`src/rtl/bridge_pkg.sv`:
```
// bridge_pkg: shared mailbox constants, offsets and host-interface state type.
package bridge_pkg;
  localparam logic [15:0] CMD_MAGIC = 16'h434D;
  localparam logic [15:0] OK_MAGIC = 16'h6F6B;
  localparam logic [7:0] STATUS_OFS = 8'h00;
  localparam logic [7:0] PARAM_OFS = 8'h20;
  localparam logic [7:0] RESP_OFS = 8'h40;
  typedef enum logic [1:0] {IDLE, ISSUE, WAIT} cmd_host_state_e;
endpackage

```
`src/rtl/bridge_word_regfile.sv`:
```
// bridge_word_regfile: N x 32 register bank, per-word write enable, registered read.
module bridge_word_regfile
  import bridge_pkg::*;
#(
  parameter int unsigned N = 8
) (
  input  logic            clk,
  input  logic            reset_n,
  input  logic [N-1:0]    we,
  input  logic [N*32-1:0] wdata,
  input  logic            rd,
  input  logic [2:0]      rd_idx,
  output logic [N*32-1:0] words,
  output logic [31:0]     rd_data
);
  logic [31:0] mem_q [N];
  logic [31:0] mem_d [N];
  logic [31:0] rd_data_q, rd_data_d;
  always_comb begin
    for (int i = 0; i < int'(N); i++) mem_d[i] = we[i] ? wdata[i*32+:32] : mem_q[i];
    rd_data_d = rd ? mem_q[rd_idx] : rd_data_q;
  end
  always_ff @(posedge clk) begin
    if (!reset_n) begin
      for (int i = 0; i < int'(N); i++) mem_q[i] <= '0;
      rd_data_q <= '0;
    end else begin
      for (int i = 0; i < int'(N); i++) mem_q[i] <= mem_d[i];
      rd_data_q <= rd_data_d;
    end
  end
  for (genvar g = 0; g < int'(N); g++) begin : g_words
    assign words[g*32+:32] = mem_q[g];
  end
  assign rd_data = rd_data_q;
endmodule

```
`src/rtl/bridge_cmd_host_if.sv`:
```
// bridge_cmd_host_if: host mailbox on the bridge bus; issues one command to the driver
// and posts its result/response words back for the host to poll.
module bridge_cmd_host_if
  import bridge_pkg::*;
#(
  parameter logic [31:0] BASE_ADDR = 32'hF800_1000,
  parameter int unsigned PARAM_WORDS = 8,
  parameter int unsigned RESP_WORDS = 8
) (
  input  logic                     clk,
  input  logic                     reset_n,
  input  logic [31:0]              bridge_addr,
  input  logic                     bridge_wr,
  input  logic [31:0]              bridge_wr_data,
  input  logic                     bridge_rd,
  output logic [31:0]              bridge_rd_data,
  output logic                     cmd_valid,
  output logic [15:0]              cmd_word,
  output logic [PARAM_WORDS*32-1:0] cmd_param,
  input  logic                     cmd_done,
  input  logic [15:0]              cmd_result,
  input  logic [RESP_WORDS*32-1:0] cmd_response,
  output logic                     busy
);
  cmd_host_state_e state_q, state_d;
  logic [31:0] status_q, status_d;
  logic [15:0] cmd_word_q, cmd_word_d;
  logic [31:0] rd_loc_q, rd_loc_d;
  logic [1:0] src_q, src_d;
  logic [7:0] ofs;
  logic hit, st_sel, p_sel, r_sel, done_acc;
  logic [PARAM_WORDS-1:0] p_we;
  logic [31:0] p_rd, r_rd;
  assign ofs = bridge_addr[7:0];
  assign hit = (bridge_addr & ~32'hFF) == BASE_ADDR;
  assign st_sel = hit && ofs == STATUS_OFS;
  assign p_sel = hit && ofs[7:5] == PARAM_OFS[7:5] && ofs[1:0] == 2'b00 && 32'(ofs[4:2]) < PARAM_WORDS;
  assign r_sel = hit && ofs[7:5] == RESP_OFS[7:5] && ofs[1:0] == 2'b00 && 32'(ofs[4:2]) < RESP_WORDS;
  // done is only honoured in WAIT, so a pulse during ISSUE or after reset is dropped
  assign done_acc = state_q == WAIT && cmd_done;
  assign p_we = (bridge_wr && p_sel && state_q == IDLE) ? PARAM_WORDS'(1) << ofs[4:2] : '0;
  always_comb begin
    state_d = state_q;
    status_d = status_q;
    cmd_word_d = cmd_word_q;
    if (state_q == IDLE && bridge_wr && st_sel && bridge_wr_data[31:16] == CMD_MAGIC) begin
      state_d = ISSUE;
      status_d = bridge_wr_data;
      cmd_word_d = bridge_wr_data[15:0];
    end else if (state_q == ISSUE) begin
      state_d = WAIT;
    end else if (done_acc) begin
      state_d = IDLE;
      status_d = {OK_MAGIC, cmd_result};
    end
    src_d = bridge_rd ? (p_sel ? 2'd1 : r_sel ? 2'd2 : 2'd0) : src_q;
    rd_loc_d = bridge_rd ? (st_sel ? status_q : 32'h0) : rd_loc_q;
  end
  always_ff @(posedge clk) begin
    if (!reset_n) begin
      state_q <= IDLE;
      status_q <= '0;
      cmd_word_q <= '0;
      rd_loc_q <= '0;
      src_q <= '0;
    end else begin
      state_q <= state_d;
      status_q <= status_d;
      cmd_word_q <= cmd_word_d;
      rd_loc_q <= rd_loc_d;
      src_q <= src_d;
    end
  end
  bridge_word_regfile #(.N(PARAM_WORDS)) u_param (
    .clk(clk), .reset_n(reset_n), .we(p_we), .wdata({PARAM_WORDS{bridge_wr_data}}),
    .rd(bridge_rd && p_sel), .rd_idx(ofs[4:2]), .words(cmd_param), .rd_data(p_rd)
  );
  logic [RESP_WORDS*32-1:0] resp_words;
  bridge_word_regfile #(.N(RESP_WORDS)) u_resp (
    .clk(clk), .reset_n(reset_n), .we({RESP_WORDS{done_acc}}), .wdata(cmd_response),
    .rd(bridge_rd && r_sel), .rd_idx(ofs[4:2]), .words(resp_words), .rd_data(r_rd)
  );
  assign bridge_rd_data = src_q == 2'd1 ? p_rd : src_q == 2'd2 ? r_rd : rd_loc_q;
  assign cmd_valid = state_q == ISSUE;
  assign cmd_word = cmd_word_q;
  assign busy = state_q != IDLE;
endmodule

```
`config.mk`:
```
export PLATFORM = asap7
export DESIGN_NAME = bridge_cmd_host_if
export DESIGN_NICKNAME = d
export VERILOG_FILES = /design/src/rtl/bridge_pkg.sv /design/src/rtl/bridge_word_regfile.sv /design/src/rtl/bridge_cmd_host_if.sv
export SDC_FILE = /design/constraint.sdc
export NUM_CORES = 1
export LEC_CHECK = 0
export ABC_AREA = 1
export BUFFER_PORTS_ARGS = -buffer_cell BUFx2_ASAP7_75t_R
export CAP_MARGIN = 20
export CORE_ASPECT_RATIO = 0.7
export CORE_MARGIN = 1
export CORE_UTILIZATION = 50
export CORNER = WC
export DETAILED_ROUTE_END_ITERATION = 6
export GPL_ROUTABILITY_DRIVEN = 0
export GPL_TIMING_DRIVEN = 0
export MAX_ROUTING_LAYER = M5
export PLACE_DENSITY = 0.85
export RECOVER_POWER = 100
export SYNTH_ARGS = -nofsm -noshare
export SYNTH_HDL_FRONTEND = slang
export SYNTH_SLANG_ARGS = --single-unit
```
`constraint.sdc`:
```
# times in ps, capacitances in fF
create_clock -name clk -period 930 [get_ports clk]
set_clock_uncertainty 10 [all_clocks]
set_input_delay 139.5 -clock clk [delete_from_list [all_inputs] [get_ports clk]]
set_output_delay 139.5 -clock clk [all_outputs]
set_load 2 [all_outputs]
```
-- Yosys cells after proc, flatten, opt, wreduce, memory -nomap -nowiden
Memory sizes are Yosys's and may differ from the RTL's. A register that Yosys moved wholly into a read port is not among the register bits.
Index checks and enable logic that the tools add are counted.
- register bits: 84
- bits in writable memories: 512
- memories kept: 2
- logic and storage cells: 107
- output and inout bits: 306
- multiplexer cells: 46
- shift operators: 1
- reduce and logical (&&, ||, !) cells: 25
- equality and inequality tests: 10
- bitwise logic cells: 17
- memories (memory ; depth ; bits a word ; rd ports ; clocked after memory_dff ; write ports ; RTL line ; RTL):
    u_param.mem_q ; 8 ; 32 ; 9 ; 1 ; 8 ; bridge_word_regfile.sv:16 ; logic [31:0] mem_q [N];
    u_resp.mem_q ; 8 ; 32 ; 1 ; 1 ; 8 ; bridge_word_regfile.sv:16 ;
- operator list (operator ; count):
    two-way mux 32 bit ; 38
    == test 24 bit (second input constant) ; 1
    == test 16 x 15 -> 1 bit (second input constant) ; 1
    OR 1 bit ; 16
    logical AND 1 bit ; 13
    logical NOT 8 bit ; 1
    two-way mux 2 bit ; 4
    two-way mux 8 bit ; 1
    << shifter 1 x 3 -> 8 bit (first input constant) ; 1
    nonzero test 2 bit ; 3
    == test 2 x 1 -> 1 bit (second input constant) ; 2
    == test 2 bit (second input constant) ; 2
    logical NOT 2 bit ; 2
    AND reduction 2 bit ; 2
    == test 3 x 1 -> 1 bit (second input constant) ; 1
    == test 3 x 2 -> 1 bit (second input constant) ; 1
    two-way mux 1 bit ; 3
    nonzero test 3 bit ; 1
    logical NOT 1 bit ; 2
    inequality test 2 x 1 -> 1 bit (second input constant) ; 1
    OR reduction 2 bit ; 1
    inequality test 1 bit (second input constant) ; 1
    NOT 1 bit ; 1

-- Logic depth before layout (Yosys ltp)
Gate-level depths: netlist of the first run.
- word-level depth: 8
- mapped depth: 12
- mapped depth without buffers: 11

-- By module
Synthesis of the first run repeated with hierarchy kept, for this count alone.
- cells, all modules: 4068
- area, all modules: 489.174 um^2
- by module, submodules not included (module ; area each (um^2) ; cells each ; instances):
    bridge_word_regfile (u_resp) ; 215.405 ; 1769 ; 1
    bridge_word_regfile (u_param) ; 215.113 ; 1776 ; 1
    bridge_cmd_host_if ; 58.655 ; 523 ; 1

-- Worst setup path after synthesis of the first run
No wires, ideal clock.
- path kind: input to register
- start: input port bridge_wr_data[23]
- end: register status_q[10]
- path buffers: 3
- library setup time: 29.9 ps
- cell stages on the path: 8
- arrival: 453.5 ps
- data required time: 890.1 ps
- setup slack: 436.6 ps
- path through: BUFx2 OR4x1 OR4x1 BUFx6f NOR2x2 NAND2x2 BUFx12f OAI21x1
- cells in the longest elaborated chain, start to end: 4
- ends and longest elaborated chain (element ; RTL line ; RTL):
    from (decl) ; bridge_cmd_host_if.sv:14 ; input logic [31:0] bridge_wr_data,
    == test 16 x 15 -> 1 bit (*) ; bridge_cmd_host_if.sv:46 ; if (state_q == IDLE && bridge_wr && st_sel && bridge_wr_data[31:16] == CMD_MAGIC) begin
    logical AND 1 bit (*) ; bridge_cmd_host_if.sv:46 ;
    inequality test 2 x 1 -> 1 bit (no source line) or nonzero test 2 bit (tied branches) ; n/a ;
    AND reduction 2 bit (no source line) ; n/a ;
    to (signal assigned) ; bridge_cmd_host_if.sv:68 ; status_q <= status_d;
    to (decl) ; bridge_cmd_host_if.sv:26 ; logic [31:0] status_q, status_d;
Every way passes the cells marked *; elsewhere a longest branch is shown, timed or not.
A chain may end at the register's enable or synchronous reset.

-- Worst setup path after layout of the first run
- start: register src_q[0]
- end: output port bridge_rd_data[18]
- cells in the longest elaborated chain, start to end: 3
- ends and longest elaborated chain (element ; RTL line ; RTL):
    from (decl) ; bridge_cmd_host_if.sv:29 ; logic [1:0] src_q, src_d;
    from (signal assigned) ; bridge_cmd_host_if.sv:71 ; src_q <= src_d;
    == test 2 bit ; bridge_cmd_host_if.sv:83 ; assign bridge_rd_data = src_q == 2'd1 ? p_rd : src_q == 2'd2 ? r_rd : rd_loc_q;
    two-way mux 32 bit ; bridge_cmd_host_if.sv:83 ;
    two-way mux 32 bit (*) ; bridge_cmd_host_if.sv:83 ;
    to (decl) ; bridge_cmd_host_if.sv:16 ; output logic [31:0] bridge_rd_data,
Marks and branches as above.

==> flow_summary.json, run 1 <==
{
  "status": "complete, no violations",
  "synth.avg_cell_area_um2": 0.1311,
  "gr-usage-m4_pct": 7.902,
  "grt_pass1_vias": 32779,
  "io_pins": 647,
  "tightest_slew_ps": 162.9,
  "ant_nets": 0,
  "max_freq_mhz": 1453,
  "tritoncts": "built",
  "synthCells": 3540,
  "r2r-end": "status_q[18]$_SDFFE_PN0P_",
  "ys_seq_elements": 634,
  "finalNetCount": 4530,
  "post-cts-setup-buffer-count": 0,
  "syn2layout_area_growth_pct": 14.20,
  "path_clk_slew_ps": 25,
  "wl_m4_um": 2975,
  "synthFlopType": "DFFHQNx1",
  "mostFrequentLayoutCells": "BUFx2 (913), INVx1 (634), DFFHQNx1 (634), AO22x1 (532), AOI21x1 (324)",
  "cpLargestDelayFamily": "buffers and inverters",
  "yosysWarningCount": 1,
  "cp.arrival_ps": 539,
  "m2_length_um": 5484,
  "hold_slack_ps": 18.83,
  "cts_made_buffers": 36,
  "cts-resized-gates": 0,
  "grt_pass1_wl_um": 21430,
  "top_usage_layer": "M2",
  "max_cap_violations": 0,
  "async_flop_share_pct": 0,
  "p_leak_uw": 6.775,
  "die_h_um": 27.49,
  "first_iter_violations": 726,
  "rsz0062_at_grt": "no",
  "dp_hpwl_um": 12660,
  "p_per_area_nw_per_um2": 2323,
  "wl_per_cell_um": 3.496,
  "cts_buffer_depth": 3,
  "synth_top_area_cell": "DFFHQNx1",
  "max_slew_margin_pct": 49.10,
  "overflow": 0,
  "placementRows": 94,
  "coreArea_um2": 922.4,
  "timing.final.crit_share_pct": 73.99,
  "ctsRootBufferMaster": "BUFx8",
  "ys_seq_area_share_pct": 39.83,
  "gr-usage-m2_pct": 42.06,
  "utilization_pct": 57.47,
  "crit_type": "reg -> out",
  "reg2regPathDepth": 9,
  "hold_class": "in -> reg",
  "firstDrtPassIters": 4,
  "layout_commonest_cell": "BUFx2",
  "cp_cell_sequence": "INVx1 -> AND2x2 -> INVx1 -> BUFx2 -> OA21x2 -> AOI22x1 -> BUFx2",
  "cts_hold_buf": 0,
  "syn_area_um2": 464.2,
  "h-tree-depth": 2,
  "rrSetupSlack_ps": 289,
  "vias_per_cell": 8.679,
  "die_x_um": 38.42,
  "hold_viol_final": 0,
  "min_to": "u_resp.mem_q[2][30]$_SDFFCE_PN0P_",
  "drive_above_1_share_pct": 29.73,
  "ys_top_cells_by_area": "DFFHQNx1 (40%), AO22x1 (15%), AOI21x1 (8.1%), INVx1 (5.9%), NAND3x1 (5.0%)",
  "initial_core_util_pct": 50.33,
  "die_area_um2": 1056,
  "path_buf_inv": 4,
  "fill_cells": 4521,
  "setup_tns_ps": 0,
  "setup_viol_count_final": 0,
  "cp-end-kind": "output pin",
  "yosys.area.top_type_share_pct": 39.83,
  "final_cell_area_um2": 530.1,
  "min-delay-start": "cmd_response[94]",
  "crit_path_start_kind": "flip-flop",
  "vias": 38623,
  "wl_um": 15560,
  "path_max_fanout": 10,
  "ir_worst_vdd_uv": 1324,
  "finalMaxSlewViolations": 0,
  "syn_nets": 3881,
  "critPathMaxStageDelay_ps": 85,
  "holdPathStages": 2,
  "num_antenna_cells": 0,
  "m3_usage_pct": 28.82,
  "clock_latency_ps": 142,
  "fin_crit_ps": 688.1,
  "m3_length_um": 6229,
  "cts_sinks": 634,
  "r2r_start": "state_q[0]$_SDFFE_PN0P_",
  "port_buffers": 611,
  "crit_slowest_cell": "DFFHQNx1",
  "dpl_cell_area_um2": 515.6,
  "required_ps": 781,
  "grt_max_degree": 26,
  "grt_util_all_layers_pct": 22.02,
  "drc": 0,
  "yosysUniqueCellTypes": 31
}
[worst register-to-register path, stage delays in order, from the launching register on]
cell and delay [ps]:
DFFHQNx1 105, NAND2x2 42, NOR2x1 52, INVx1 52, OR4x1 49, BUFx2 65, NOR2x1 44, NAND2x1 85
BUFx2 99, OAI21x1 32
[worst max-delay path by stage]
stage                          start                           endpoint  depth (start not counted)
6_report       src_q[0]$_SDFFE_PN0P_                 bridge_rd_data[18]                          7
5_1_grt        src_q[0]$_SDFFE_PN0P_                 bridge_rd_data[18]                          7
4_1_cts        src_q[0]$_SDFFE_PN0P_                 bridge_rd_data[18]                          7
3_5_place_dp          bridge_addr[2]   u_param.mem_q[5][8]$_SDFFE_PN0P_                          9
3_3_place_gp          bridge_addr[0]  u_param.mem_q[1][23]$_SDFFE_PN0P_                         10
2_1_floorplan     bridge_wr_data[23]          status_q[10]$_SDFFE_PN0P_                          8
[metrics by stage]
step | worst slack, ps | power, uW | instances
detailed placement | 327.6 | 755.2 | 4387
finish | 241.9 | 1231 | 4450
CTS | 245.8 | 1225 | 4450
global placement | 332.9 | 754.7 | 4387
floorplan | 436.6 | 717.1 | 3540
global route | 223.4 | 1247 | 4450
[power breakdown]
| part | leakage, uW | total [uW] | internal [uW] | switching [uW] |
|---|---|---|---|---|
| Clock | 0.328 | 495 | 259 | 236 |
| Combinational | 4.86 | 97.1 | 29.6 | 62.6 |
| Sequential | 1.59 | 639 | 637 | 0.559 |
| Total | 6.78 | 1230 | 925 | 299 |
[sequential cells by signal, indices dropped and copies added, names as in the netlist]
signal,flops
u_param.mem_q,256
u_resp.mem_q,256
u_param.rd_data,32
u_resp.rd_data,32
rd_loc_q,19
status_q,19
cmd_word,16
src_q,2
state_q,2
[cell usage after synthesis, types with 78 or more instances]
library cell	number
INVx1	631
BUFx2	278
NAND2x1	78
AO22x1	532
OAI21x1	164
AOI21x1	324
OR3x1	129
AO21x1	146
NAND3x1	146
NOR2x1	87
DFFHQNx1	634
OA21x2	185
[logic make-up (layout without fill, tap and decap cells)]
group | Yosys count | in the layout | synth area share, %
DFF | 634 | 634 | 39.83
AOI/OAI and AO/OA | 1408 | 1408 | 36.09
buffers and inverters | 988 | 1662 | 11.92
and+or+nand+nor | 510 | 510 | 12.16
[area by class of cell]
cell class / instances / area (um2) / share of cell area, %
clock inverter: 11 / 1.618 / 0.3053
inverter: 643 / 28.31 / 5.341
buffer: 345 / 26.24 / 4.951
multi-input combinational: 1918 / 223.4 / 42.14
timing repair buffer: 611 / 44.54 / 8.403
clock buffer: 52 / 14.23 / 2.684
tap: 236 / 6.882 / 1.298
sequential: 634 / 184.9 / 34.88
[per-layer routing]
layer | part of all wire (%) | up-vias
M1 | - | 13260
M2 | 35 | 20418
M3 | 40 | 4232
M4 | 19 | 713
M5 | 5.6 | 0
M6 | 0 | 0
M7 | 0 | -
Note: power is estimated with default switching activity, not from simulation.
==> run 2, diff against run 1 <==
--- a/config.mk
+++ b/config.mk
@@ -16,7 +16,7 @@
 export GPL_ROUTABILITY_DRIVEN = 0
 export GPL_TIMING_DRIVEN = 0
 export MAX_ROUTING_LAYER = M5
-export PLACE_DENSITY = 0.85
+export PLACE_DENSITY = 0.88
 export RECOVER_POWER = 100
 export SYNTH_ARGS = -nofsm -noshare
 export SYNTH_HDL_FRONTEND = slang
==> constraint.sdc (replaced) <==
# times in ps, capacitances in fF
create_clock -name clk -period 565 [get_ports clk]
set_clock_uncertainty 10 [all_clocks]
set_input_delay 84.75 -clock clk [delete_from_list [all_inputs] [get_ports clk]]
set_output_delay 84.75 -clock clk [all_outputs]
set_load 2 [all_outputs]
==> run 2 against run 1 <==
The flow now finishes with violations (negative setup slack). Die area did not move. Register-to-register slack got worse by 290 ps. Setup slack got worse by 240 ps. Wire length rose by 8.3%. Utilization rose by 4.4 points. Clock-buffer cell count rose by 1. Non-clock buffer count rose by 557. Global-route usage rose by 2.0 points. Clock power rose by 61%. Total power rose by 67%. Critical endpoint is now state_q[1]$_SDFFE_PP0P_. Largest cell class unchanged.
==> flow_summary.json, run 2 (synthesis gave the netlist of run 1 again) <==
{
  "mostFrequentLayoutCells": "BUFx2 (1458), DFFHQNx1 (634), INVx1 (632), AO22x1 (532), AOI21x1 (324)",
  "ant_nets": 0,
  "die_x_um": 38.42,
  "path_max_fanout": 10,
  "initial_core_util_pct": 50.33,
  "port_buffers": 611,
  "reg2regPathDepth": 8,
  "top_regs": "u_param.mem_q x256, u_resp.mem_q x256",
  "grt_pass1_wl_um": 23580,
  "instances_no_fill": 5004,
  "cts_made_buffers": 35,
  "max_freq_mhz": 1766,
  "cts_sinks": 634,
  "die_area_um2": 1056,
  "crit_slowest_cell": "DFFHQNx1",
  "status": "complete, but fails checks",
  "p_per_area_nw_per_um2": 3606,
  "num_antenna_cells": 0,
  "hold_slack_ps": 6.663,
  "tritoncts": "built",
  "grt_util_all_layers_pct": 23.98,
  "layout_commonest_cell": "BUFx2",
  "crit_type": "reg -> reg",
  "utilization_pct": 61.86,
  "cp-end-kind": "flip-flop",
  "crit_path_start_kind": "flip-flop",
  "gr-usage-m4_pct": 9.180,
  "cts_buffer_depth": 3,
  "cp.arrival_ps": 679,
  "hold_viol_final": 0,
  "wl_per_cell_um": 3.368,
  "finalNetCount": 5086,
  "holdPathStages": 4,
  "max_cap_violations": 0,
  "h-tree-depth": 2,
  "critPathMaxStageDelay_ps": 105,
  "fin_crit_ps": 566.1,
  "dp_hpwl_um": 12560,
  "ir_worst_vdd_uv": 2532,
  "clock_latency_ps": 144,
  "overflow": 0,
  "required_ps": 678,
  "cpLargestDelayFamily": "simple AND/OR/NAND/NOR gates",
  "max_slew_margin_pct": 41.27,
  "vias_per_cell": 8.449,
  "timing.final.crit_share_pct": 100.2,
  "m3_usage_pct": 34.75,
  "top_usage_layer": "M2",
  "placementRows": 94,
  "crit_cells": 8,
  "finalMaxSlewViolations": 0,
  "setup_viol_count_final": 1,
  "path_buf_inv": 2,
  "io_pins": 647,
  "wl_um": 16850,
  "gr-usage-m2_pct": 41.93,
  "die_h_um": 27.49,
  "vias": 42278,
  "failed_checks": "negative setup slack",
  "cp_cell_sequence": "NAND2x2 -> NOR2x1 -> AND3x1 -> AND3x1 -> BUFx2 -> NAND2x2 -> BUFx4f -> AND3x4",
  "syn2layout_area_growth_pct": 22.93,
  "path_clk_slew_ps": 26,
  "worst_slack_ps": -1.138,
  "drive_above_1_share_pct": 38.02,
  "grt_pass1_vias": 36880,
  "ctsRootBufferMaster": "BUFx8",
  "p_leak_uw": 7.321,
  "placedCellCount": 4387,
  "grt_max_degree": 26,
  "firstDrtPassIters": 4,
  "drc": 0,
  "hold_class": "in -> reg",
  "pre_cts_slack_ps": 18.76,
  "coreArea_um2": 922.4,
  "first_iter_violations": 939,
  "tightest_slew_ps": 187.9
}
## run 2: what timing repair did
action,CTS,global route
hold buffers,553,1
endpoints found under the hold margin,392,2
endpoints found under the setup margin,23,24
setup buffers,2,2
gates resized for setup,13,6
## run 2: where the power goes
part           total [uW]  switching [uW]  internal, uW
clock                 795             385           410
sequential           1050           0.922          1050
combinational         212             120          86.7
## run 2: final cells by class
| class | instances | area, um2 |
|---|---|---|
| fill | 4044 | 351.7 |
| timing repair buffer | 1169 | 85.35 |
| tap | 236 | 6.882 |
| inverter | 643 | 28.36 |
| clock buffer | 53 | 13.89 |
| buffer | 344 | 26.64 |
| clock inverter | 7 | 0.9331 |
| multi-input combinational | 1918 | 223.7 |
| sequential | 634 | 184.9 |
## run 2: path summary, 6_finish.rpt
| check | slack [ps] | to | start |
|---|---|---|---|
| worst max-delay path | -1 | state_q[1]$_SDFFE_PP0P_ | state_q[0]$_SDFFE_PN0P_ |
| worst min-delay path | 7 | u_param.mem_q[4][21]$_SDFFE_PN0P_ | bridge_wr_data[21] |
| worst max register to register | -1 | state_q[1]$_SDFFE_PP0P_ | state_q[0]$_SDFFE_PN0P_ |
| worst min register to register | 71 | status_q[18]$_SDFFE_PN0P_ | status_q[18]$_SDFFE_PN0P_ |
## run 2: worst min-delay path: stages
cell and delay [ps]:
BUFx2 24, BUFx6f 30, NAND3x1 24, AOI21x1 15
## run 2: stage by stage
stage                     total power, uW  TNS, ps  instance area, um2
after floorplan                      1177        0               464.2
after global placement               1238        0               515.6
after detailed placement             1239        0               515.6
after CTS                            2034        0               571.2
after global routing                 2078   -6.190               570.6
final                                2058   -1.138               570.6
## run 2: routing by layer
metal | routed length (um) | up-vias
M7 | 0 | -
M6 | 0 | 0
M5 | 853 | 0
M4 | 3277 | 846
M3 | 7365 | 4885
M2 | 5359 | 22177
M1 | - | 14370
==> run 3, diff against run 2 <==
--- a/config.mk
+++ b/config.mk
@@ -8,10 +8,10 @@
 export ABC_AREA = 1
 export BUFFER_PORTS_ARGS = -buffer_cell BUFx2_ASAP7_75t_R
 export CAP_MARGIN = 20
-export CORE_ASPECT_RATIO = 0.7
 export CORE_MARGIN = 1
 export CORE_UTILIZATION = 50
 export CORNER = WC
+export CTS_CLUSTER_DIAMETER = 5
 export DETAILED_ROUTE_END_ITERATION = 6
 export GPL_ROUTABILITY_DRIVEN = 0
 export GPL_TIMING_DRIVEN = 0
==> run 3 against run 2 <==
The flow still finishes with violations (negative setup slack). First-iteration DRC count increased by 20%. Final cell count increased by 5.7%. Non-clock buffer count increased by 131. Die area decreased by 0.18%. Clock-buffer cell count increased by 73. Worst hold slack got worse by 3.6 ps. Register-to-register slack about the same. Total power increased by 48%. Cell area increased by 7.6%. Via count increased by 6.7%. Critical path type unchanged. Critical endpoint is now status_q[12]$_SDFFE_PN0P_. Largest power group is now clock.
==> flow_summary.json, run 3 (synthesis gave the netlist of run 1 again) <==
{
  "r2r-end": "status_q[12]$_SDFFE_PN0P_",
  "max_cap_violations": 0,
  "cp.arrival_ps": 674,
  "wl_um": 18730,
  "placementRows": 112,
  "reg2regPathDepth": 9,
  "p_leak_uw": 8.157,
  "required_ps": 673,
  "wl_per_cell_um": 3.541,
  "clock_latency_ps": 163,
  "tritoncts": "built",
  "r2r_start": "state_q[0]$_SDFFE_PN0P_",
  "h-tree-depth": 3,
  "setup_viol_count_final": 1,
  "min_to": "u_resp.mem_q[7][16]$_SDFFCE_PN0P_",
  "port_buffers": 611,
  "overflow": 0,
  "path_clk_slew_ps": 22,
  "io_pins": 647,
  "finalMaxSlewViolations": 0,
  "first_iter_violations": 1131,
  "grt_pass1_wl_um": 25140,
  "worst_slack_ps": -1.712,
  "syn2layout_area_growth_pct": 32.22,
  "ir_worst_vdd_uv": 2802,
  "crit_path_start_kind": "flip-flop",
  "vias_per_cell": 8.529,
  "fill_cells": 3488,
  "m2_length_um": 4953,
  "max_freq_mhz": 1765,
  "grt_util_all_layers_pct": 26.07,
  "top_regs": "u_param.mem_q x256, u_resp.mem_q x256",
  "cp-end-kind": "flip-flop",
  "status": "complete, but fails checks",
  "fin_total_pwr_uw": 3039,
  "rrSetupSlack_ps": -2,
  "m3_length_um": 8942,
  "max_slew_margin_pct": 43.56,
  "dp_hpwl_um": 12390,
  "crit_type": "reg -> reg",
  "pre_cts_slack_ps": 11.76,
  "mostFrequentLayoutCells": "BUFx2 (1571), DFFHQNx1 (634), INVx1 (631), AO22x1 (532), AOI21x1 (324)",
  "grt_max_degree": 18,
  "failed_checks": "negative setup slack",
  "initial_core_util_pct": 50.49,
  "ctsRootBufferMaster": "BUFx8",
  "timing.final.crit_share_pct": 100.3,
  "finalNetCount": 5273,
  "die_h_um": 32.47,
  "drive_above_1_share_pct": 41.06,
  "hold_viol_final": 0,
  "min-delay-start": "cmd_response[240]",
  "die_x_um": 32.47,
  "layout_commonest_cell": "BUFx2",
  "grt_pass1_vias": 39217,
  "tightest_slew_ps": 180.6,
  "cts_made_buffers": 91,
  "die_area_um2": 1054,
  "drc": 0,
  "multiInputGateArea_um2": 223.7,
  "vias": 45129,
  "holdPathStages": 4,
  "wl_m4_um": 3239,
  "coreArea_um2": 919.4,
  "firstDrtPassIters": 7,
  "regArea_um2": 184.9,
  "ant_nets": 0,
  "hold_class": "in -> reg",
  "num_antenna_cells": 0,
  "fin_crit_ps": 566.7,
  "cts_buffer_depth": 3,
  "rsz0062_at_grt": "yes",
  "p_per_area_nw_per_um2": 4952,
  "cts_sinks": 634,
  "path_max_fanout": 10
}
run 3: through the flow:
| stage | util, % | instances | hold slack, ps | setup TNS [ps] | area (um2) |
|---|---|---|---|---|---|
| 2_1_floorplan | - | 3540 | 68.80 | 0 | 464.2 |
| 5_1_grt | 66.76 | 5291 | -0.7549 | -97.09 | 613.8 |
| 6_report | 66.76 | 5291 | 3.100 | -1.712 | 613.8 |
| 3_3_place_gp | 56.23 | 4432 | 73.58 | 0 | 516.9 |
| 3_5_place_dp | 56.23 | 4432 | 74.54 | 0 | 516.9 |
| 4_1_cts | 66.58 | 5265 | 0.09472 | 0 | 612.1 |
run 3: worst max-delay path by stage:
stage / startpoint / end / slack (ps) / cells past startpoint
5_1_grt: src_q[0]$_SDFFE_PN0P_ / bridge_rd_data[21] / -12 / 6
3_3_place_gp: bridge_addr[0] / u_param.mem_q[0][13]$_SDFFE_PN0P_ / 14 / 10
3_5_place_dp: bridge_addr[0] / u_param.mem_q[0][13]$_SDFFE_PN0P_ / 12 / 10
6_report: state_q[0]$_SDFFE_PN0P_ / status_q[12]$_SDFFE_PN0P_ / -2 / 9
2_1_floorplan: state_q[0]$_SDFFE_PN0P_ / status_q[10]$_SDFFE_PN0P_ / 126 / 9
4_1_cts: src_q[0]$_SDFFE_PN0P_ / bridge_rd_data[7] / 0.4 / 7
run 3: metal layers:
metal  part of all wire, %  global-route usage (%)  vias to the layer above
M5                     8.5                   9.081                        0
M2                      26                   38.61                    23332
M4                      17                   8.792                     1309
M1                       -                       -                    14799
M3                      48                   41.57                     5689
M6                       0                       -                        0
M7                       0                       -                        -
run 3: power by group:
| group | switching [uW] | total [uW] | internal, uW |
|---|---|---|---|
| Combinational | 125 | 222 | 91.5 |
| Clock | 611 | 1760 | 1150 |
| Sequential | 0.918 | 1060 | 1050 |
run 3: what timing repair did:
item	CTS	global route
hold buffers	661	25
resized for setup	12	30
pin swaps	1	0
cloned	0	1
endpoints found under the setup margin	30	59
endpoints found under the hold margin	450	25
setup buffers	2	0
run 3: cell type report:
| type | instances | share of cell area (%) |
|---|---|---|
| Sequential cell | 634 | 30.12 |
| Buffer | 344 | 4.380 |
| Clock buffer | 126 | 6.053 |
| Tap cell | 281 | 1.335 |
| Timing Repair Buffer | 1300 | 15.49 |
| Multi-Input combinational cell | 1918 | 36.45 |
| Clock inverter | 45 | 1.535 |
| Inverter | 643 | 4.630 |
run 3: worst max-delay path: stages (launching register included):
cell and delay (ps):
DFFHQNx1 102, NAND2x2 24, NOR2x1 72, INVx2 50, OR4x1 82, BUFx6f 44
NOR2x2 26, NAND2x2 41, BUFx12f 47, OAI21x1 19
